`config.mk`:
```
export PLATFORM = ihp-sg13g2
export DESIGN_NAME = tawas_ld_wb
export DESIGN_NICKNAME = d
export VERILOG_FILES = /design/src/rtl/tawas_pkg.sv /design/src/rtl/tawas_ld_wb_chk.sv /design/src/rtl/tawas_ld_wb_fifo.sv /design/src/rtl/tawas_ld_wb.sv
export SDC_FILE = /design/constraint.sdc
export NUM_CORES = 1
export LEC_CHECK = 0
export CAP_MARGIN = 20
export CORE_ASPECT_RATIO = 1.5
export CORE_MARGIN = 18
export CORE_UTILIZATION = 55
export CTS_CLUSTER_SIZE = 5
export DETAILED_ROUTE_END_ITERATION = 8
export DONT_BUFFER_PORTS = 1
export PLACE_DENSITY = 0.81
export RECOVER_POWER = 25
export SYNTH_ARGS = -nofsm -noshare
export SYNTH_HDL_FRONTEND = slang
export SYNTH_HIERARCHICAL = 1
export SYNTH_SLANG_ARGS = --single-unit
```
`constraint.sdc`:
```
create_clock -name clk -period 2.8 [get_ports clk]
set_input_delay 0.14 -clock clk [delete_from_list [all_inputs] [get_ports clk]]
set_output_delay 0.14 -clock clk [all_outputs]
set_load 0.005 [all_outputs]
```
`src/rtl/tawas_pkg.sv`:
```
// Shared types and issue-rule helper for the Tawas load-return writeback queue.
// The optional same-cycle bypass is enabled with TAWAS_LD_WB_BYPASS_EN.
package tawas_pkg;

    localparam int TAWAS_NUM_THREADS = 16;
    localparam int TAWAS_NUM_REGS    = 8;

    typedef struct packed {
        logic [3:0]  thread;
        logic [2:0]  regn;
        logic [31:0] data;
    } tawas_ld_entry_t;

    // A load may use the store port only when it cannot collide with the pipeline writeback.
    function automatic logic tawas_can_issue(
        input logic                        pipe_wb_en,
        input logic [3:0]                  pipe_wb_thread,
        input logic                        pipe_store_busy,
        input logic [TAWAS_NUM_REGS-1:0]   pipe_reg_mask,
        input logic [3:0]                  thread,
        input logic [2:0]                  regn
    );
        logic port_free;
        port_free = !pipe_wb_en || ((pipe_wb_thread == thread) && !pipe_store_busy);
        return port_free && !pipe_reg_mask[regn];
    endfunction

endpackage

```
`src/rtl/tawas_ld_wb_chk.sv`:
```
// Checker: per-thread pending counters must never overflow or underflow.
module tawas_ld_wb_chk #(
    parameter int DEPTH = 4,
    parameter int NT    = 16,
    parameter int CW    = 3
) (
    input logic                   clk,
    input logic                   rst_n,
    input logic [NT-1:0]          i_inc,
    input logic [NT-1:0]          i_dec,
    input logic [NT-1:0][CW-1:0]  i_cnt
);

    // Flag any increment of a saturated counter or decrement of an empty one.
    always @(posedge clk) begin
        if (rst_n) begin
            for (int t = 0; t < NT; t++) begin
                if (i_inc[t] && !i_dec[t]) begin
                    assert (i_cnt[t] != CW'(DEPTH)) else $error("ld count overflow thread %0d", t);
                end
                if (i_dec[t] && !i_inc[t]) begin
                    assert (i_cnt[t] != '0) else $error("ld count underflow thread %0d", t);
                end
            end
        end
    end

endmodule

```
`src/rtl/tawas_ld_wb_fifo.sv`:
```
// In-order synchronous FIFO of load-return entries; head is the oldest entry.
module tawas_ld_wb_fifo
    import tawas_pkg::*;
#(
    parameter int DEPTH = 4
) (
    input  logic                     clk,
    input  logic                     rst_n,
    input  logic                     i_push,
    input  logic                     i_pop,
    input  tawas_ld_entry_t          i_din,
    output tawas_ld_entry_t          o_head,
    output logic                     o_full,
    output logic                     o_empty,
    output logic [$clog2(DEPTH):0]   o_level
);

    localparam int AW = $clog2(DEPTH);

    tawas_ld_entry_t r_mem [DEPTH];
    logic [AW-1:0]   r_wptr;
    logic [AW-1:0]   r_rptr;
    logic [AW:0]     r_level;
    logic            w_push;
    logic            w_pop;

    assign w_push  = i_push && !o_full;
    assign w_pop   = i_pop && !o_empty;
    assign o_full  = (r_level == (AW+1)'(DEPTH));
    assign o_empty = (r_level == '0);
    assign o_level = r_level;
    assign o_head  = r_mem[r_rptr];

    // Storage array, no reset needed since validity is tracked by the level.
    always_ff @(posedge clk) begin
        if (w_push) begin
            r_mem[r_wptr] <= i_din;
        end
    end

    // Pointers and occupancy; power-of-two depth lets the pointers wrap naturally.
    always_ff @(posedge clk or negedge rst_n) begin
        if (!rst_n) begin
            r_wptr  <= '0;
            r_rptr  <= '0;
            r_level <= '0;
        end else begin
            if (w_push) begin
                r_wptr <= r_wptr + AW'(1);
            end
            if (w_pop) begin
                r_rptr <= r_rptr + AW'(1);
            end
            case ({w_push, w_pop})
                2'b10:   r_level <= r_level + (AW+1)'(1);
                2'b01:   r_level <= r_level - (AW+1)'(1);
                default: r_level <= r_level;
            endcase
        end
    end

endmodule

```
`src/rtl/tawas_ld_wb.sv`:
```
// Load-return writeback queue: buffers bus read responses and slots them into free
// store-port cycles. Define TAWAS_LD_WB_BYPASS_EN for same-cycle issue when empty.
module tawas_ld_wb
    import tawas_pkg::*;
#(
    parameter int DEPTH = 4
) (
    input  logic                            clk,
    input  logic                            rst_n,
    input  logic                            i_rsp_valid,
    output logic                            o_rsp_ready,
    input  logic [3:0]                      i_rsp_thread,
    input  logic [2:0]                      i_rsp_reg,
    input  logic [31:0]                     i_rsp_data,
    input  logic                            i_pipe_wb_en,
    input  logic [3:0]                      i_pipe_wb_thread,
    input  logic                            i_pipe_store_busy,
    input  logic [7:0]                      i_pipe_reg_mask,
    output logic [3:0]                      o_wb_thread,
    output logic                            o_wb_store_en,
    output logic [2:0]                      o_wb_store_reg,
    output logic [31:0]                     o_wb_store_data,
    output logic [TAWAS_NUM_THREADS-1:0]    o_ld_pending,
    output logic [$clog2(DEPTH):0]          o_fifo_level
);

    localparam int CW = $clog2(DEPTH + 1);
    localparam int NT = TAWAS_NUM_THREADS;

    tawas_ld_entry_t         w_head;
    tawas_ld_entry_t         w_rsp;
    logic                    w_full;
    logic                    w_empty;
    logic                    w_accept;
    logic                    w_push;
    logic                    w_head_issue;
    logic                    w_byp;
    logic                    w_issue;
    logic [3:0]              w_src_thread;
    logic [NT-1:0]           w_inc;
    logic [NT-1:0]           w_dec;
    logic [NT-1:0][CW-1:0]   r_cnt;

    assign w_rsp       = '{thread: i_rsp_thread, regn: i_rsp_reg, data: i_rsp_data};
    assign o_rsp_ready = !w_full;
    assign w_accept    = i_rsp_valid && !w_full;
    assign w_push      = w_accept && !w_byp;
    assign w_issue     = w_head_issue || w_byp;

    tawas_ld_wb_fifo #(.DEPTH(DEPTH)) u_fifo (
        .clk     (clk),
        .rst_n   (rst_n),
        .i_push  (w_push),
        .i_pop   (w_head_issue),
        .i_din   (w_rsp),
        .o_head  (w_head),
        .o_full  (w_full),
        .o_empty (w_empty),
        .o_level (o_fifo_level)
    );

    // Issue decision for the queue head and, when configured, the incoming response.
    always_comb begin
        w_head_issue = !w_empty && tawas_can_issue(i_pipe_wb_en, i_pipe_wb_thread,
                            i_pipe_store_busy, i_pipe_reg_mask, w_head.thread, w_head.regn);
`ifdef TAWAS_LD_WB_BYPASS_EN
        w_byp = w_empty && i_rsp_valid && tawas_can_issue(i_pipe_wb_en, i_pipe_wb_thread,
                            i_pipe_store_busy, i_pipe_reg_mask, i_rsp_thread, i_rsp_reg);
`else
        w_byp = 1'b0;
`endif
    end

    // Store-port drive; the thread bus is only taken over when the pipeline is idle.
    always_comb begin
        o_wb_store_en = w_issue;
        if (w_head_issue) begin
            w_src_thread    = w_head.thread;
            o_wb_store_reg  = w_head.regn;
            o_wb_store_data = w_head.data;
        end else if (w_byp) begin
            w_src_thread    = i_rsp_thread;
            o_wb_store_reg  = i_rsp_reg;
            o_wb_store_data = i_rsp_data;
        end else begin
            w_src_thread    = w_head.thread;
            o_wb_store_reg  = 3'd0;
            o_wb_store_data = 32'd0;
        end
        o_wb_thread = (w_issue && !i_pipe_wb_en) ? w_src_thread : i_pipe_wb_thread;
    end

    // Per-thread enqueue/dequeue strobes; bypassed responses never touch the counters.
    always_comb begin
        w_inc = '0;
        w_dec = '0;
        for (int t = 0; t < NT; t++) begin
            w_inc[t] = w_push && (i_rsp_thread == 4'(t));
            w_dec[t] = w_head_issue && (w_head.thread == 4'(t));
        end
    end

    // Outstanding-load counters per thread.
    always_ff @(posedge clk or negedge rst_n) begin
        if (!rst_n) begin
            r_cnt <= '0;
        end else begin
            for (int t = 0; t < NT; t++) begin
                if (w_inc[t] && !w_dec[t]) begin
                    r_cnt[t] <= r_cnt[t] + CW'(1);
                end else if (w_dec[t] && !w_inc[t]) begin
                    r_cnt[t] <= r_cnt[t] - CW'(1);
                end else begin
                    r_cnt[t] <= r_cnt[t];
                end
            end
        end
    end

    // Pending flags derived from the registered counters.
    always_comb begin
        o_ld_pending = '0;
        for (int t = 0; t < NT; t++) begin
            o_ld_pending[t] = (r_cnt[t] != '0);
        end
    end

    tawas_ld_wb_chk #(.DEPTH(DEPTH), .NT(NT), .CW(CW)) u_chk (
        .clk   (clk),
        .rst_n (rst_n),
        .i_inc (w_inc),
        .i_dec (w_dec),
        .i_cnt (r_cnt)
    );

endmodule

```
`ihp-sg13g2_excerpts/config.mk`:
```
# Excerpt of ihp-sg13g2/config.mk
# A value set with ?= is a default, which the design's own settings replace.
export DONT_USE_CELLS += \
sg13g2_lgcp_1 \
sg13g2_sighold \
sg13g2_slgcp_1 \
sg13g2_dfrbp_2
export IO_PLACER_V ?= Metal2
export IO_PLACER_H ?= Metal3
export MIN_ROUTING_LAYER    ?= Metal2
export MAX_ROUTING_LAYER    ?= Metal5
```
`ihp-sg13g2_excerpts/tech.lef`:
```
# Excerpt of ihp-sg13g2/lef/sg13g2_tech.lef
LAYER Metal1
  TYPE ROUTING ;
  DIRECTION HORIZONTAL ;
  PITCH 0.42 ;
  WIDTH 0.16 ;
END Metal1
LAYER Metal2
  TYPE ROUTING ;
  DIRECTION VERTICAL ;
  PITCH 0.48 ;
  WIDTH 0.20 ;
END Metal2
LAYER Metal3
  TYPE ROUTING ;
  DIRECTION HORIZONTAL ;
  PITCH 0.42 ;
  WIDTH 0.20 ;
END Metal3
LAYER Metal4
  TYPE ROUTING ;
  DIRECTION VERTICAL ;
  PITCH 0.48 ;
  WIDTH 0.20 ;
END Metal4
LAYER Metal5
  TYPE ROUTING ;
  DIRECTION HORIZONTAL ;
  PITCH 0.42 ;
  WIDTH 0.20 ;
END Metal5
# Excerpt of ihp-sg13g2/lef/sg13g2_stdcell.lef
SITE CoreSite
  CLASS CORE ;
  SIZE 0.48 BY 3.78 ;
END CoreSite
```
`ihp-sg13g2_excerpts/setRC.tcl`:
```
# Excerpt of ihp-sg13g2/setRC.tcl
# Resistance in kohm and capacitance in pF, per um of wire. Final timing uses extracted values instead.
set_layer_rc -layer Metal2 -resistance 2.53519E-03 -capacitance 1.69121E-04
set_layer_rc -layer Metal3 -resistance 1.54329E-03 -capacitance 1.82832E-04
set_layer_rc -layer Metal4 -resistance 6.31424E-04 -capacitance 1.66454E-04
set_layer_rc -layer Metal5 -resistance 6.84051E-04 -capacitance 8.57431E-05
set_wire_rc -signal -resistance 2.07259E-03 -capacitance 1.73072E-04
set_wire_rc -clock -resistance 2.48603E-03 -capacitance 1.44812E-04
```
`ihp-sg13g2_excerpts/cells.lib`:
```
/* Parts of the Liberty data used for synthesis and timing (excerpt, values as in the source). It
   holds, for a selection of cell families, the type with the most total area after synthesis (run
   1). Some cells of the worst setup path after synthesis (run 1) are included. Some of that path's
   arcs have their delay table, in full. Further tables are examples, with their first few index
   points only. Everything else is left out. */
/* ihp-sg13g2/lib/sg13g2_stdcell_typ_1p20V_25C.lib */
library (sg13g2_stdcell_typ_1p20V_25C) {
  delay_model : table_lookup;
  capacitive_load_unit (1,pf);
  leakage_power_unit : "1pW";
  time_unit : "1ns";
  voltage_unit : "1V";
  nom_temperature : 25;
  nom_voltage : 1.2;
  operating_conditions (sg13g2_stdcell_typ_1p20V_25C) {
    process : 1;
    temperature : 25;
    voltage : 1.2;
  }
  lu_table_template (TIMING_DELAY_7x7ds1) {
    variable_1 : input_net_transition;
    variable_2 : total_output_net_capacitance;
  }
  power_lut_template (passive_POWER_7x1ds1) {
    variable_1 : input_transition_time;
  }
  cell (sg13g2_and2_1) {
    area : 9.072;
    cell_leakage_power : 137.61;
    pin (X) {
      direction : "output";
      function : "(A*B)";
    }
    pin (A) {
      direction : "input";
      capacitance : 0.00254256;
    }
    pin (B) {
      direction : "input";
      capacitance : 0.00253612;
    }
  }
  cell (sg13g2_buf_8) {
    area : 23.5872;
    cell_leakage_power : 692.69;
    pin (X) {
      direction : "output";
      function : "A";
      timing () {
        related_pin : "A";
        timing_sense : positive_unate;
        timing_type : combinational;
        cell_rise (TIMING_DELAY_7x7ds1) {
          index_1 ("0.0186, 0.0966, 0.174, 0.3294, 0.6408, 1.263, 2.5074");
          index_2 ("0.001, 0.1872, 0.312, 0.5184, 0.864, 1.44, 2.4");
          values ( \
            "0.0558704, 0.128711, 0.172578, 0.244419, 0.365035, 0.565099, 0.898737", \
            "0.0936785, 0.167695, 0.211413, 0.283443, 0.403843, 0.604508, 0.938082", \
            "0.118276, 0.194256, 0.23788, 0.309986, 0.430223, 0.630608, 0.964049", \
            "0.153844, 0.234287, 0.277558, 0.348997, 0.468887, 0.668695, 1.00243", \
            "0.202884, 0.292883, 0.335451, 0.406911, 0.526009, 0.725633, 1.05896", \
            "0.269509, 0.377137, 0.419155, 0.489546, 0.608051, 0.806617, 1.13888", \
            "0.359444, 0.487487, 0.536873, 0.606497, 0.725066, 0.923544, 1.25452" \
          );
        }
      }
    }
    pin (A) {
      direction : "input";
      capacitance : 0.00856578;
    }
  }
  cell (sg13g2_dfrbpq_1) {
    area : 48.9888;
    cell_leakage_power : 510.516;
    pin (Q) {
      direction : "output";
      function : "IQ";
    }
    pin (CLK) {
      direction : "input";
      capacitance : 0.00276968;
      internal_power () {
        rise_power (passive_POWER_7x1ds1) {
          index_1 ("0.0186, 0.0966, 0.174");
          values ( \
            "0.0110468, 0.0106605, 0.0106869" \
          );
        }
      }
    }
    pin (D) {
      direction : "input";
      capacitance : 0.00141962;
    }
    pin (RESET_B) {
      direction : "input";
      capacitance : 0.00508666;
    }
    ff (IQ,IQN) {
      clear : "RESET_B'";
      clocked_on : "CLK";
      next_state : "D";
    }
  }
  cell (sg13g2_mux2_1) {
    area : 18.144;
    cell_leakage_power : 246.339;
    pin (X) {
      direction : "output";
      function : "(!S*A0)+(S*A1)";
    }
    pin (A0) {
      direction : "input";
      capacitance : 0.00278055;
    }
    pin (A1) {
      direction : "input";
      capacitance : 0.00288461;
    }
    pin (S) {
      direction : "input";
      capacitance : 0.00505031;
    }
  }
  cell (sg13g2_nor3_1) {
    area : 9.072;
    pin (Y) {
      direction : "output";
      function : "!(A+B+C)";
      timing () {
        related_pin : "C";
        timing_sense : negative_unate;
        timing_type : combinational;
        cell_fall (TIMING_DELAY_7x7ds1) {
          index_1 ("0.0186, 0.0966, 0.174, 0.3294, 0.6408, 1.263, 2.5074");
          index_2 ("0.001, 0.0234, 0.039, 0.0648, 0.108, 0.18, 0.3");
          values ( \
            "0.0238641, 0.073307, 0.106512, 0.161756, 0.253213, 0.406276, 0.661392", \
            "0.0474234, 0.119443, 0.155677, 0.211543, 0.303687, 0.456569, 0.71159", \
            "0.0598103, 0.153787, 0.196343, 0.257812, 0.352501, 0.50582, 0.760773", \
            "0.0751983, 0.2049, 0.259877, 0.334762, 0.441658, 0.601925, 0.857949", \
            "0.0941247, 0.279164, 0.354322, 0.453758, 0.587643, 0.774778, 1.05012", \
            "0.113784, 0.379457, 0.488376, 0.625412, 0.808695, 1.04882, 1.38001", \
            "0.127289, 0.50184, 0.662337, 0.86494, 1.12072, 1.45502, 1.88945" \
          );
        }
      }
    }
    pin (A) {
      direction : "input";
      capacitance : 0.00301098;
    }
    pin (B) {
      direction : "input";
      capacitance : 0.00302226;
    }
    pin (C) {
      direction : "input";
      capacitance : 0.00289876;
    }
  }
  cell (sg13g2_xnor2_1) {
    area : 14.5152;
    cell_leakage_power : 194.767;
    pin (Y) {
      direction : "output";
      function : "!(A^B)";
    }
    pin (A) {
      direction : "input";
      capacitance : 0.00562179;
    }
    pin (B) {
      direction : "input";
      capacitance : 0.00508831;
    }
  }
}
```
# --- Yosys cells after proc, flatten, opt, wreduce, memory -nomap -nowiden ---
# Memory sizes are Yosys's and may differ from the RTL's.
# Index checks and enable logic that the tools add are counted.
word_totals:
  reg_bits: 55
  ramBits: 156
  inputBits: 56
  output_inout_bits: 60
  elab_cells: 276
  memories: 1
classes:
  n_addsub: 36
  magnitude_cmp: 1
  eq_ne: 34
  n_mux: 40
  n_reduce_logical: 145
memory_table:
  columns: ["memory", "depth", "word_bits", "read_ports", "rd_ports_with_merged_regs", "wr", "line_no", "source"]
  rows:
  - ["u_fifo.r_mem", 4, 39, 1, 0, 1, "tawas_ld_wb_fifo.sv:20", "tawas_ld_entry_t r_mem [DEPTH];"]
op_table:
  columns: ["cell", "n"]
  rows:
  - ["2-to-1 mux 3 bit", 33]
  - ["logical AND 1 bit", 71]
  - ["== test 4 bit (second input constant)", 16]
  - ["adder 3 x 1 -> 3 bit (second input constant)", 17]
  - ["subtractor 3 x 1 -> 3 bit (second input constant)", 17]
  - ["nonzero test 3 bit", 16]
  - ["logical NOT 1 bit", 37]
  - ["nonzero test 2 bit", 17]
  - ["== test 4 x 3 -> 1 bit (second input constant)", 8]
  - ["2-to-1 mux 32 bit", 1]
  - ["== test 4 x 2 -> 1 bit (second input constant)", 4]
  - ["== test 4 x 1 -> 1 bit (second input constant)", 2]
  - ["logical NOT 4 bit", 2]
  - ["one-hot mux 3 bit (2 select lines)", 1]
  - ["adder 2 x 1 -> 2 bit (second input constant)", 2]
  - ["== test 4 bit", 1]
  - ["< comparator 3 x 4 -> 1 bit (second input constant)", 1]
  - ["2-to-1 mux 4 bit", 1]
  - ["binary-select mux 1 bit (select 3 bit)", 1]
  - ["== test 3 bit (second input constant)", 1]
  - ["logical NOT 3 bit", 1]
  - ["2-to-1 mux 1 bit", 3]
  - ["== test 2 x 1 -> 1 bit (second input constant)", 1]
  - ["== test 2 bit (second input constant)", 1]
  - ["logical OR 1 bit", 1]

# --- Depth between registers and ports, before layout ---
# Gate-level depths: netlist (run 1).
# An unclocked memory read counts as a cell.
depth:
  ltp_word: 10
  depth_mapped: 16
  mapped_depth_nobuf: 10

# --- Cells and area by module ---
# The synthesis (run 1) kept the hierarchy.
by_module_without_submodules:
  columns: ["mod", "instances", "cells_per_inst", "area_per_inst_um2", "seq_area_each_um2"]
  rows:
  - ["tawas_ld_wb_fifo", 1, 432, 13410.2, 7985.2]
  - ["tawas_ld_wb", 1, 379, 6308.7, 2351.5]

# --- Worst setup path before layout (run 1) ---
# Ideal clock, no wire load.
synth_timing:
  kind: "flip-flop to flip-flop"
  from: "register u_fifo.r_rptr[0]"
  to: "register u_fifo.r_level[0], in the netlist u_fifo/o_level[0]"
  setup_ns: 0.119
  t_arrival_ns: 2.087
  required_time_ns: 2.681
  setup_slack_ns: 0.594
  stages_incl_launch_ff: 16
  period_less_slack_ns: 2.206
  cell_sequence: "dfrbpq_1 -> buf_1 -> buf_2 -> mux4_1 -> mux2_1 -> a221oi_1 -> buf_8 -> inv_8 -> nor3_2 -> buf_8 -> buf_2 -> buf_1 -> nand3_1 -> o21ai_1 -> nor3_1 -> a21o_1"
synth_lines:
  columns: ["element", "line_no", "source"]
  rows:
  - ["from (decl)", "tawas_ld_wb_fifo.sv:22", "logic [AW-1:0] r_rptr;"]
  - ["from (signal assigned)", "tawas_ld_wb_fifo.sv:52", "r_rptr <= r_rptr + AW'(1);"]
  - ["to (signal assigned)", "tawas_ld_wb_fifo.sv:55", "2'b10: r_level <= r_level + (AW+1)'(1);"]
  - ["to (signal assigned)", "tawas_ld_wb_fifo.sv:56", "2'b01: r_level <= r_level - (AW+1)'(1);"]
  - ["to (signal assigned)", "tawas_ld_wb_fifo.sv:57", "default: r_level <= r_level;"]
  - ["to (decl)", "tawas_ld_wb_fifo.sv:23", "logic [AW:0] r_level;"]

# --- Cells and area after synthesis (run 1), for the excerpt's cell types ---
synth_cells_by_type:
  columns: ["cell", "n", "area_um2"]
  rows:
  - ["dfrbpq_1", 211, 10336.6]
  - ["mux2_1", 190, 3447.4]
  - ["xnor2_1", 68, 987.0]
  - ["and2_1", 44, 399.2]
  - ["buf_8", 14, 330.2]
  - ["nor3_1", 7, 63.5]
  - ["types not in the excerpt (31)", 277, 4155.0]
  - ["all cells", 811, 19718.9]

# --- Slew, load and delay along the worst setup path after synthesis (run 1) ---
# Ideal clock, no wire load.
synth_path_start:
  kind: "flip-flop to flip-flop"
  launch_clk_at_ns: 0.0000
synth_arcs:
  columns: ["cell", "arc", "edge_in_out", "input_slew_ns", "fanout", "output_load_pF", "arc_delay_ns", "t_out_ns"]
  rows:
  - ["dfrbpq_1", "CLK->Q", "rise->rise", 0.0000, 1, 0.0023, 0.1511, 0.1511]
  - ["buf_1", "A->X", "rise->rise", 0.0221, 5, 0.0138, 0.0886, 0.2397]
  - ["buf_2", "A->X", "rise->rise", 0.0655, 10, 0.0983, 0.2214, 0.4611]
  - ["mux4_1", "S0->X", "rise->fall", 0.2082, 4, 0.0192, 0.3335, 0.7946]
  - ["mux2_1", "S->X", "fall->fall", 0.0898, 1, 0.0030, 0.1418, 0.9364]
  - ["a221oi_1", "A2->Y", "fall->rise", 0.0346, 1, 0.0087, 0.1936, 1.1301]
  - ["buf_8", "A->X", "rise->rise", 0.1773, 9, 0.0477, 0.1381, 1.2682]
  - ["inv_8", "A->Y", "rise->fall", 0.0436, 10, 0.0554, 0.0401, 1.3083]
  - ["nor3_2", "B->Y", "fall->rise", 0.0312, 1, 0.0087, 0.1032, 1.4115]
  - ["buf_8", "A->X", "rise->rise", 0.0954, 9, 0.0236, 0.1020, 1.5136]
  - ["buf_2", "A->X", "rise->rise", 0.0287, 12, 0.0335, 0.1108, 1.6244]
  - ["buf_1", "A->X", "rise->rise", 0.0784, 10, 0.0326, 0.1670, 1.7914]
  - ["nand3_1", "C->Y", "rise->fall", 0.1409, 1, 0.0031, 0.1065, 1.8979]
  - ["o21ai_1", "B1->Y", "fall->rise", 0.0599, 1, 0.0030, 0.0466, 1.9445]
  - ["nor3_1", "C->Y", "rise->fall", 0.0780, 1, 0.0026, 0.0465, 1.9910]
  - ["a21o_1", "B1->X", "fall->fall", 0.0292, 1, 0.0014, 0.0958, 2.0868]
synth_capture:
  t_arrival_ns: 2.0868
  required_time_ns: 2.6811
  setup_slack_ns: 0.5944

==> results of run 1 <==
## worst paths after layout
check,endpoint,cells past startpoint
min,r_cnt[9],3
max in group asynchronous,r_cnt[26],3
min in group asynchronous,r_cnt[2],2
min reg2reg,r_cnt[32],1
max reg2reg,r_cnt[20],10
max,o_wb_store_data[9],10
## worst max-delay path: stages, from the launching register on
cell	delay, ns
dfrbpq_1	0.28
buf_1	0.26
mux4_1	0.28
xor2_1	0.14
nor3_1	0.13
a21oi_1	0.17
nor3_2	0.22
buf_2	0.20
buf_8	0.11
buf_2	0.12
and2_1	0.13
## layout by cell type (no fill, tap or decap), drive strengths merged
cell	count
dfrbpq	211
mux2	195
tiehi	156
buf	123
xnor2	68
and2	45
mux4	40
dlygate4sd3	40
nand3	27
nor2	26
nand2	22
or3	18
nor3	18
nand2b	17
or2	16
nor2b	13
inv	9
nand4	8
xor2	5
a21oi	5
nand3b	4
o21ai	4
and4	2
a221oi	1
nor4	1
a21o	1
## registers in the layout (all words and copies together), names as in the netlist
name	count
r_cnt	48
u_fifo/o_level	3
u_fifo/r_mem	156
u_fifo/r_rptr	2
u_fifo/r_wptr	2
## what timing repair did
item,CTS,global route
setup endpoints to repair,0,7
setup buffers,0,1
endpoints found under the hold margin,211,0
hold buffers,40,0
## power by group through the flow
stage	Clock [W]	Combinational, W	Sequential [W]
after floorplan	0	0.00351	0.00662
after global placement	0	0.00386	0.00683
after detailed placement	0	0.00391	0.00688
after CTS	0.00383	0.00403	0.00686
after global routing	0.00395	0.00437	0.00698
final	0.00379	0.00400	0.00685
## metal layers
metal | global-route usage | part of all wire | up-vias
Metal3 | 0.127 | 0.41 | 88
Metal2 | 0.234 | 0.57 | 2974
Metal4 | 0.00181 | 0.017 | 0
Metal1 | - | - | 3455
Metal5 | 0 | 0 | -
## area by class of cell
cell class,instances,area share
Multi-Input combinational cell,536,0.357
Tie cell,156,0.0482
Inverter,8,0.00240
Clock buffer,58,0.103
Timing Repair Buffer,105,0.0494
Clock inverter,1,0.000232
Sequential cell,211,0.440
## cells by family after synthesis
| family | Yosys count | share of synthesized area |
|---|---|---|
| buf+inv | 63 | 0.0501 |
| flops | 211 | 0.524 |
| other cells | 1 | 0.000368 |
| mux | 235 | 0.257 |
| compound gates | 11 | 0.00580 |
| xor+xnor | 73 | 0.0537 |
| simple gates | 217 | 0.109 |
## metrics by stage
stage	power (W)	instances	utilization	area, um^2	hold WS (ns)
after floorplan	0.0101	966	-	20800	0.237
after CTS	0.0147	1065	0.659	23400	0.0243
final	0.0146	1075	0.661	23500	0.0431
after detailed placement	0.0108	966	0.573	20300	0.266
after global routing	0.0153	1075	0.661	23500	0.0316
after global placement	0.0107	966	0.573	20300	0.265
==> flow_metrics.py, run 1 <==
metrics = {
    "cts": {
        "cts-root-buf": "buf_8",
        "cts_buffers": 52,
        "cts_htree_levels": 3,
        "cts_tree": "done",
        "cts_num_sinks": 211,
        "cts.repair.resized": 0,
        "clk_pin_slew_ns": 0.02,
        "clk_path_buf_depth": 3,
        "clock_latency_ns": 0.30,
    },
    "floorplanning": {
        "core_um2": 35500,
        "die_y_um": 268,
        "ioPinCount": 116,
        "die-area_um2": 51100,
        "rows": 61,
        "tap_cells": 0,
        "initial_core_util": 0.555,
        "die_width_um": 191,
    },
    "finish": {
        "syn_to_final_growth_pct": 19.1,
        "layout-drive-gt1-share": 0.0958,
        "multi_input_area_um2": 8380,
        "nNetsFinal": 1126,
        "regArea_um2": 10300,
        "num_antenna_cells": 0,
        "nFillCells": 1516,
    },
    "timing": {
        "max_freq_mhz": 404,
        "setup_ws_ns": 0.322,
        "setup_violations": 0,
        "hold_viol_final": 0,
        "rsz0062_at_grt": "no",
        "maxSlewHeadroom": 0.824,
        "report.final.slew_viol_count": 0,
        "final.setup_skew_ns": 0.00678,
        "tns_ns": 0,
        "tightest_slew_ns": 0.441,
        "min_period_over_period": 0.885,
        "period_minus_slack_ns": 2.48,
        "drv_fanout": 0,
    },
    "hold_path": {
        "min-delay-start": "i_rsp_thread[3]",
        "hp-class": "input pin to flip-flop",
    },
    "worst_setup_path": {
        "r2r_setup_slack_ns": 0.51,
        "required_ns": 2.66,
        "start_kind": "flip-flop",
        "reg2reg_from": "u_fifo/r_rptr[1]",
        "cp_data_arrival_time_ns": 2.34,
        "crit_fanout": 8,
        "crit_start": "u_fifo/r_rptr[1]",
        "end_kind": "output pin",
        "criticalPathCategory": "flip-flop to output pin",
    },
    "routing": {
        "routed_via_density": 6.06,
        "wl_metal2_um": 19100,
        "drtIter0Drc": 274,
        "wl_metal3_um": 13600,
        "drtAntennaViolNets": 0,
        "wl_per_cell_um": 31.0,
        "wl_metal4_um": 557,
        "post-route-drc-count": 0,
        "wl_um": 33300,
        "num_vias": 6517,
        "drtPass1Iterations": 4,
    },
    "logic_synthesis": {
        "yosysTopAreaCell": "dfrbpq_1",
        "syn_area_um2": 19700,
        "synth_most_common_cell": "dfrbpq_1",
        "synth_flop_cell": "dfrbpq_1",
        "synth_common_cells": "dfrbpq_1, mux2_1, xnor2_1",
        "synth_top_area_frac": 0.524,
        "syn_area_per_cell_um2": 24.3,
        "ys_types": 37,
        "yosys_warnings": 4,
        "netlist_instances": 811,
        "synth_area_leaders": "dfrbpq_1, mux2_1, mux4_1",
        "synth-seq-cells": 211,
        "seq_area_frac_synth": 0.524,
    },
    "power": {
        "p_per_area_nw_per_um2": 624,
        "switching_share": 0.233,
        "share_comb_of_total_power": 0.273,
        "intPower_w": 0.0112,
        "clock_power_share": 0.259,
        "seqPwrFrac": 0.468,
        "p_switching_w": 0.00341,
        "ir_worst_vdd_uv": 9100,
        "p_leak_nw": 959,
    },
    "placed_design": {
        "portBuffers": 0,
        "place.gp.congestion": 0.494,
        "pre_cts_slack_ns": 0.479,
        "dp_hpwl_um": 23900,
    },
    "grt": {
        "antenna_found_initial": 0,
        "grt_max_degree": 56,
        "grt_usage": 0.0877,
        "gr-total-overflow": 0,
        "grt_pass1_wl_um": 51700,
        "grt_pass1_vias": 7021,
    },
    "run": {
        "cap_violations": 0,
    },
    "run_status": {
        "status": "finished, final reports clean",
    },
}
No activity file was read; power rests on OpenSTA's default activity.
==> run 2: changes to the inputs <==
- ABC_AREA: default -> 1
==> run 2 against run 1 <==
  * Clock power about the same
  * Die area about the same
  * Register-to-register slack barely moved
  * Area after synthesis hardly changed
  * Global-route usage up 0.80 points
==> flow_metrics.py, run 2 <==
metrics = {
    "finish": {
        "nNetsFinal": 1604,
        "num_antenna_cells": 0,
        "largest-register": "u_fifo/r_mem",
        "syn_to_final_growth_pct": 18.9,
        "final_cell_mix": "nand2_1, dfrbpq_1, o21ai_1, tiehi, inv_1",
        "largest_register_ffs": 156,
        "layout-drive-gt1-share": 0.0509,
        "design_area_um2": 23400,
        "final_common_cell": "nand2_1",
    },
    "power": {
        "p_leak_nw": 917,
        "p_per_area_nw_per_um2": 596,
        "p_total_w": 0.0140,
        "ir_worst_vdd_uv": 13900,
    },
    "grt": {
        "grt_pass1_vias": 8900,
        "antenna_found_initial": 0,
        "grt_pass1_wl_um": 58300,
        "grt_usage": 0.0957,
        "grt_max_degree": 56,
        "gr-total-overflow": 0,
    },
    "worst_setup_path": {
        "cp_num_buf_inv": 6,
        "slowest_stage": "dfrbpq_1",
        "crit_chain": "buf_1 -> a21oi_1 -> a22oi_1 -> inv_2 -> a21oi_1 -> and2_1 -> a21oi_2 -> nor3_2 -> inv_2 -> buf_1 -> buf_1 -> buf_1 -> nor2b_1",
        "r2r_setup_slack_ns": 0.51,
        "crit_path_frequent_cell": "buf_1",
        "start_kind": "flip-flop",
        "critPathMaxStageDelay_ns": 0.25,
        "critPathTopFamily": "buffers and inverters",
        "end_kind": "output pin",
        "required_ns": 2.66,
        "criticalPathCategory": "flip-flop to output pin",
        "crit_fanout": 8,
        "cp_data_arrival_time_ns": 2.32,
    },
    "routing": {
        "num_vias": 8965,
        "post-route-drc-count": 0,
        "routed_via_density": 5.77,
        "drtAntennaViolNets": 0,
        "wl_um": 37600,
        "wl_per_cell_um": 24.2,
        "drtIter0Drc": 646,
        "drtPass1Iterations": 5,
    },
    "logic_synthesis": {
        "ys_types": 29,
        "synth_comb_area_leader": "simple AND/OR/NAND/NOR gates",
        "synth_most_common_cell": "nand2_1",
        "synth-seq-cells": 211,
        "synth_simple_gate_area_frac": 0.201,
        "syn_area_per_cell_um2": 15.5,
        "yosysTopAreaCell": "dfrbpq_1",
        "netlist_instances": 1274,
        "synth_flop_cell": "dfrbpq_1",
        "seq_area_frac_synth": 0.524,
        "synth.area.mux_share": 0.00276,
        "yosys_warnings": 4,
        "synth_area_leaders": "dfrbpq_1, nand2_1, o21ai_1",
        "syn_area_um2": 19700,
        "synth_common_cells": "nand2_1, dfrbpq_1, o21ai_1",
        "synth_compound_area_frac": 0.150,
        "synth_top_area_frac": 0.524,
        "synth_xor_area_frac": 0.0361,
    },
    "cts": {
        "cts_tree": "done",
        "cts-root-buf": "buf_8",
        "cts.repair.resized": 0,
        "cts_num_sinks": 211,
        "clk_pin_slew_ns": 0.02,
        "clock_latency_ns": 0.31,
        "cts_buffers": 52,
        "clk_path_buf_depth": 3,
        "cts_htree_levels": 3,
    },
    "timing": {
        "tns_ns": 0,
        "setup_violations": 0,
        "fin_hold_ws_ns": 0.0139,
        "period_minus_slack_ns": 2.46,
        "drv_fanout": 0,
        "max_freq_mhz": 407,
        "report.final.slew_viol_count": 0,
        "final.setup_skew_ns": 0.00849,
        "rsz0062_at_grt": "no",
        "maxSlewHeadroom": 0.842,
        "min_period_over_period": 0.878,
        "hold_viol_final": 0,
        "tightest_slew_ns": 0.397,
    },
    "floorplanning": {
        "die_width_um": 191,
        "rows": 61,
        "initial_core_util": 0.555,
        "core_um2": 35500,
        "die-area_um2": 51100,
        "tap_cells": 0,
        "die_y_um": 268,
        "ioPinCount": 116,
    },
    "run": {
        "cap_violations": 0,
    },
    "placed_design": {
        "dpl_cell_area_um2": 20500,
        "dp_hpwl_um": 27300,
        "place.gp.congestion": 0.513,
        "portBuffers": 0,
    },
    "run_status": {
        "status": "finished, final reports clean",
    },
    "hold_path": {
        "hp-class": "input pin to flip-flop",
    },
}
[run 2: cell count changes after synthesis, sizes merged, moves of 14 or more]
| cell | before | now |
|---|---|---|
| a21oi | 5 | 96 |
| a22oi | 0 | 39 |
| and2 | 45 | 2 |
| buf | 55 | 69 |
| inv | 8 | 115 |
| mux2 | 195 | 3 |
| mux4 | 40 | 0 |
| nand2 | 22 | 363 |
| nor2 | 26 | 40 |
| nor2b | 13 | 44 |
| o21ai | 4 | 183 |
| or2 | 16 | 0 |
| or3 | 18 | 0 |
| xnor2 | 68 | 48 |
[run 2: cell families (layout without fill, tap and decap cells)]
group	after synthesis	count (layout)
and+or+nand+nor	508	508
AOI/OAI and AO/OA	318	318
DFF	211	211
buffers and inverters	184	308
xor gates and xnor gates	49	49
muxes	3	3
other	1	156
[run 2: cell type report]
type / instances / area [um^2]
inverter: 115 / 633
fill: 1714 / 12100
clock inverter: 1 / 5.44
multi-input combinational: 878 / 7680
timing repair buffer: 134 / 1250
tie: 156 / 1130
clock buffer: 58 / 2410
sequential: 211 / 10300
[run 2: power breakdown]
part	internal [W]	switching (W)	total, W
clock	0.00273	0.00109	0.00382
combinational	0.00134	0.00226	0.00359
sequential	0.00604	0.000536	0.00657
total	0.0101	0.00388	0.0140
[run 2: final timing paths]
| kind | from | endpoint | cells after the start |
|---|---|---|---|
| setup reg to reg | u_fifo/r_rptr[0] | r_cnt[29] | 16 |
| max in group asynchronous | rst_n | r_cnt[42] | 4 |
| hold / removal | i_rsp_data[13] | u_fifo/r_mem[3][13] | 2 |
| hold reg to reg | r_cnt[47] | r_cnt[47] | 1 |
| setup / recovery | u_fifo/r_rptr[0] | o_wb_store_data[10] | 13 |
| min in group asynchronous | rst_n | r_cnt[44] | 2 |
[run 2: repair_timing]
action	4_1_cts	5_1_grt
setup buffers	0	1
hold buffers	28	1
endpoints found under the hold margin	135	1
setup endpoints to repair	0	8
[run 2: worst register-to-register path, stage delays in order (launching register included)]
cell and delay, ns:
dfrbpq_1 0.25, buf_1 0.20, a21oi_1 0.10, a22oi_1 0.21
inv_2 0.12, a21oi_1 0.09, and2_1 0.10, a21oi_2 0.07
nor3_2 0.10, buf_1 0.19, nand3_1 0.11, inv_1 0.09
nand2_1 0.11, nor2_1 0.13, nand2_1 0.09, o21ai_1 0.07
xnor2_1 0.11
[run 2: stage by stage]
stage          setup slack, ns  std cells   util
6_report                 0.341       1553  0.660
5_1_grt                  0.100       1553  0.660
4_1_cts                  0.241       1541  0.658
3_5_place_dp             0.494       1454  0.577
3_3_place_gp             0.603       1454  0.577
2_1_floorplan            0.817       1429      -
[run 2: per-layer routing]
layer	wire length [um]	vias up	track usage
Metal5	2	-	0
Metal4	1470	2	0.00293
Metal3	15600	248	0.141
Metal2	20600	4010	0.251
Metal1	-	4705	-
==> run 3: changes to the inputs <==
- ABC_AREA: 1 -> default
- CTS_BUF_LIST: default -> sg13g2_buf_8
==> run 3 against run 2 <==
  * Die area barely moved
  * First-iteration DRC count decreased by 51%
  * Clock power fell by 38%
  * Highest routed layer is now Metal4
  * Critical path type unchanged
==> flow_metrics.py, run 3 (synthesis gave the netlist of run 1 again) <==
metrics = {
    "run_status": {
        "status": "finished, final reports clean",
    },
    "timing": {
        "tns_ns": 0,
        "rsz0062_at_grt": "no",
        "report.final.slew_viol_count": 0,
        "period_minus_slack_ns": 2.59,
        "tightest_slew_ns": 0.449,
        "setup_ws_ns": 0.215,
        "max_freq_mhz": 387,
        "min_period_over_period": 0.923,
        "final.setup_skew_ns": 0.00719,
        "hold_viol_final": 0,
        "setup_violations": 0,
        "drv_fanout": 0,
        "maxSlewHeadroom": 0.821,
    },
    "cts": {
        "clk_path_buf_depth": 3,
        "clock_latency_ns": 0.28,
        "cts_buffers": 52,
        "cts.repair.resized": 0,
        "ctsHoldBuffers": 45,
        "cts_num_sinks": 211,
        "cts_tree": "done",
        "cts-root-buf": "buf_8",
        "clk_pin_slew_ns": 0.03,
        "cts_setup_buffers": 0,
        "cts_htree_levels": 3,
    },
    "finish": {
        "multi_input_area_um2": 8380,
        "largest_register_ffs": 156,
        "num_antenna_cells": 0,
        "layout-drive-gt1-share": 0.0949,
        "syn_to_final_growth_pct": 14.0,
        "largest-register": "u_fifo/r_mem",
        "nFillCells": 1626,
        "final_common_cell": "dfrbpq_1",
        "nNetsFinal": 1126,
        "regArea_um2": 10300,
        "final_cell_mix": "dfrbpq_1, mux2_1, tiehi, xnor2_1, buf_8",
    },
    "routing": {
        "routed_via_density": 5.98,
        "wl_metal3_um": 13200,
        "drtPass1Iterations": 4,
        "num_vias": 6433,
        "wl_metal2_um": 19300,
        "post-route-drc-count": 0,
        "wl_metal4_um": 626,
        "drtIter0Drc": 319,
        "drtAntennaViolNets": 0,
        "wl_per_cell_um": 30.8,
        "wl_um": 33100,
    },
    "worst_setup_path": {
        "worstRegToRegCells": 11,
        "r2r_setup_slack_ns": 0.48,
        "crit_fanout": 8,
        "end_kind": "output pin",
        "reg2reg_from": "u_fifo/r_rptr[0]",
        "r2r_end": "u_fifo/o_level[0]",
        "required_ns": 2.66,
        "start_kind": "flip-flop",
        "criticalPathCategory": "flip-flop to output pin",
        "cp_data_arrival_time_ns": 2.45,
    },
    "power": {
        "share_comb_of_total_power": 0.302,
        "p_per_area_nw_per_um2": 587,
        "ir_worst_vdd_uv": 5120,
        "clock_power_share": 0.181,
        "p_switching_w": 0.00317,
        "seqPwrFrac": 0.518,
        "intPower_w": 0.0100,
        "p_leak_nw": 984,
        "switching_share": 0.241,
    },
    "floorplanning": {
        "die-area_um2": 51100,
        "initial_core_util": 0.555,
        "die_width_um": 191,
        "die_y_um": 268,
        "tap_cells": 0,
        "rows": 61,
        "ioPinCount": 116,
        "core_um2": 35500,
    },
    "grt": {
        "grt_max_degree": 21,
        "gr-total-overflow": 0,
        "grt_pass1_vias": 7003,
        "grt_usage": 0.0878,
        "grt_pass1_wl_um": 51400,
        "antenna_found_initial": 0,
    },
    "placed_design": {
        "dp_hpwl_um": 23900,
        "place.gp.congestion": 0.494,
        "portBuffers": 0,
        "pre_cts_slack_ns": 0.479,
    },
    "hold_path": {
        "holdPathStages": 3,
        "holdPathEnd": "r_cnt[9]",
        "hp-class": "input pin to flip-flop",
        "min-delay-start": "i_rsp_thread[3]",
    },
    "run": {
        "cap_violations": 0,
    },
}
[run 3: cell count changes in the layout (fill, tap and decap cells not counted), moves of 42 or more]
cell,previous run,this run
a21oi_1,94,5
and2_1,2,44
buf_1,101,50
buf_16,48,0
buf_8,10,59
inv_1,112,8
mux2_1,3,190
nand2_1,360,21
o21ai_1,183,4
[run 3: routing by layer]
metal / up-vias / part of all wire / GRT usage
Metal4: 0 / 0.019 / 0.000517
Metal5: - / 0 / 0
Metal3: 115 / 0.40 / 0.126
Metal1: 3437 / - / -
Metal2: 2881 / 0.58 / 0.236
[run 3: critical path, stage by stage, from the launching register on]
cell and delay (ns):
dfrbpq_1 0.34, buf_1 0.21, mux4_1 0.30, and2_1 0.09
a221oi_1 0.37, inv_8 0.08, nor3_2 0.21, buf_2 0.19
buf_1 0.21, and2_1 0.15
[run 3: through the flow]
step                       util  power [W]  cell area, um^2  hold WS (ns)  instances
final                     0.633     0.0132            22500        0.0677       1075
after global routing      0.633     0.0138            22500        0.0568       1075
after CTS                 0.632     0.0133            22500        0.0513       1070
after detailed placement  0.573     0.0108            20300         0.266        966
after global placement    0.573     0.0107            20300         0.265        966
after floorplan               -     0.0101            20800         0.237        966
[run 3: worst max path at each step]
stage                startpoint                   to  slack [ns]  cells after the start
2_1_floorplan  u_fifo/r_rptr[0]    u_fifo/o_level[0]        0.59                     15
3_3_place_gp   u_fifo/r_rptr[0]    u_fifo/o_level[1]        0.55                     12
3_5_place_dp   u_fifo/r_rptr[0]  o_wb_store_data[29]        0.48                      9
4_1_cts        u_fifo/r_rptr[0]  o_wb_store_data[29]        0.16                      9
5_1_grt        u_fifo/r_rptr[0]  o_wb_store_data[29]        0.02                      9
6_report       u_fifo/r_rptr[0]  o_wb_store_data[29]        0.21                      9
[run 3: area by class of cell]
cell class                 instances  share of cell area
sequential                       211               0.460
timing repair buffer             105              0.0535
inverter                           8             0.00250
clock inverter                     1            0.000242
multi-input combinational        536               0.373
clock buffer                      58              0.0609
tie                              156              0.0504
[run 3: power by group through the flow]
stage	combinational (W)	sequential, W	clock, W
global placement	0.00386	0.00683	0
CTS	0.00402	0.00684	0.00240
finish	0.00398	0.00683	0.00238
global route	0.00434	0.00695	0.00253
detailed placement	0.00391	0.00688	0
floorplan	0.00351	0.00662	0
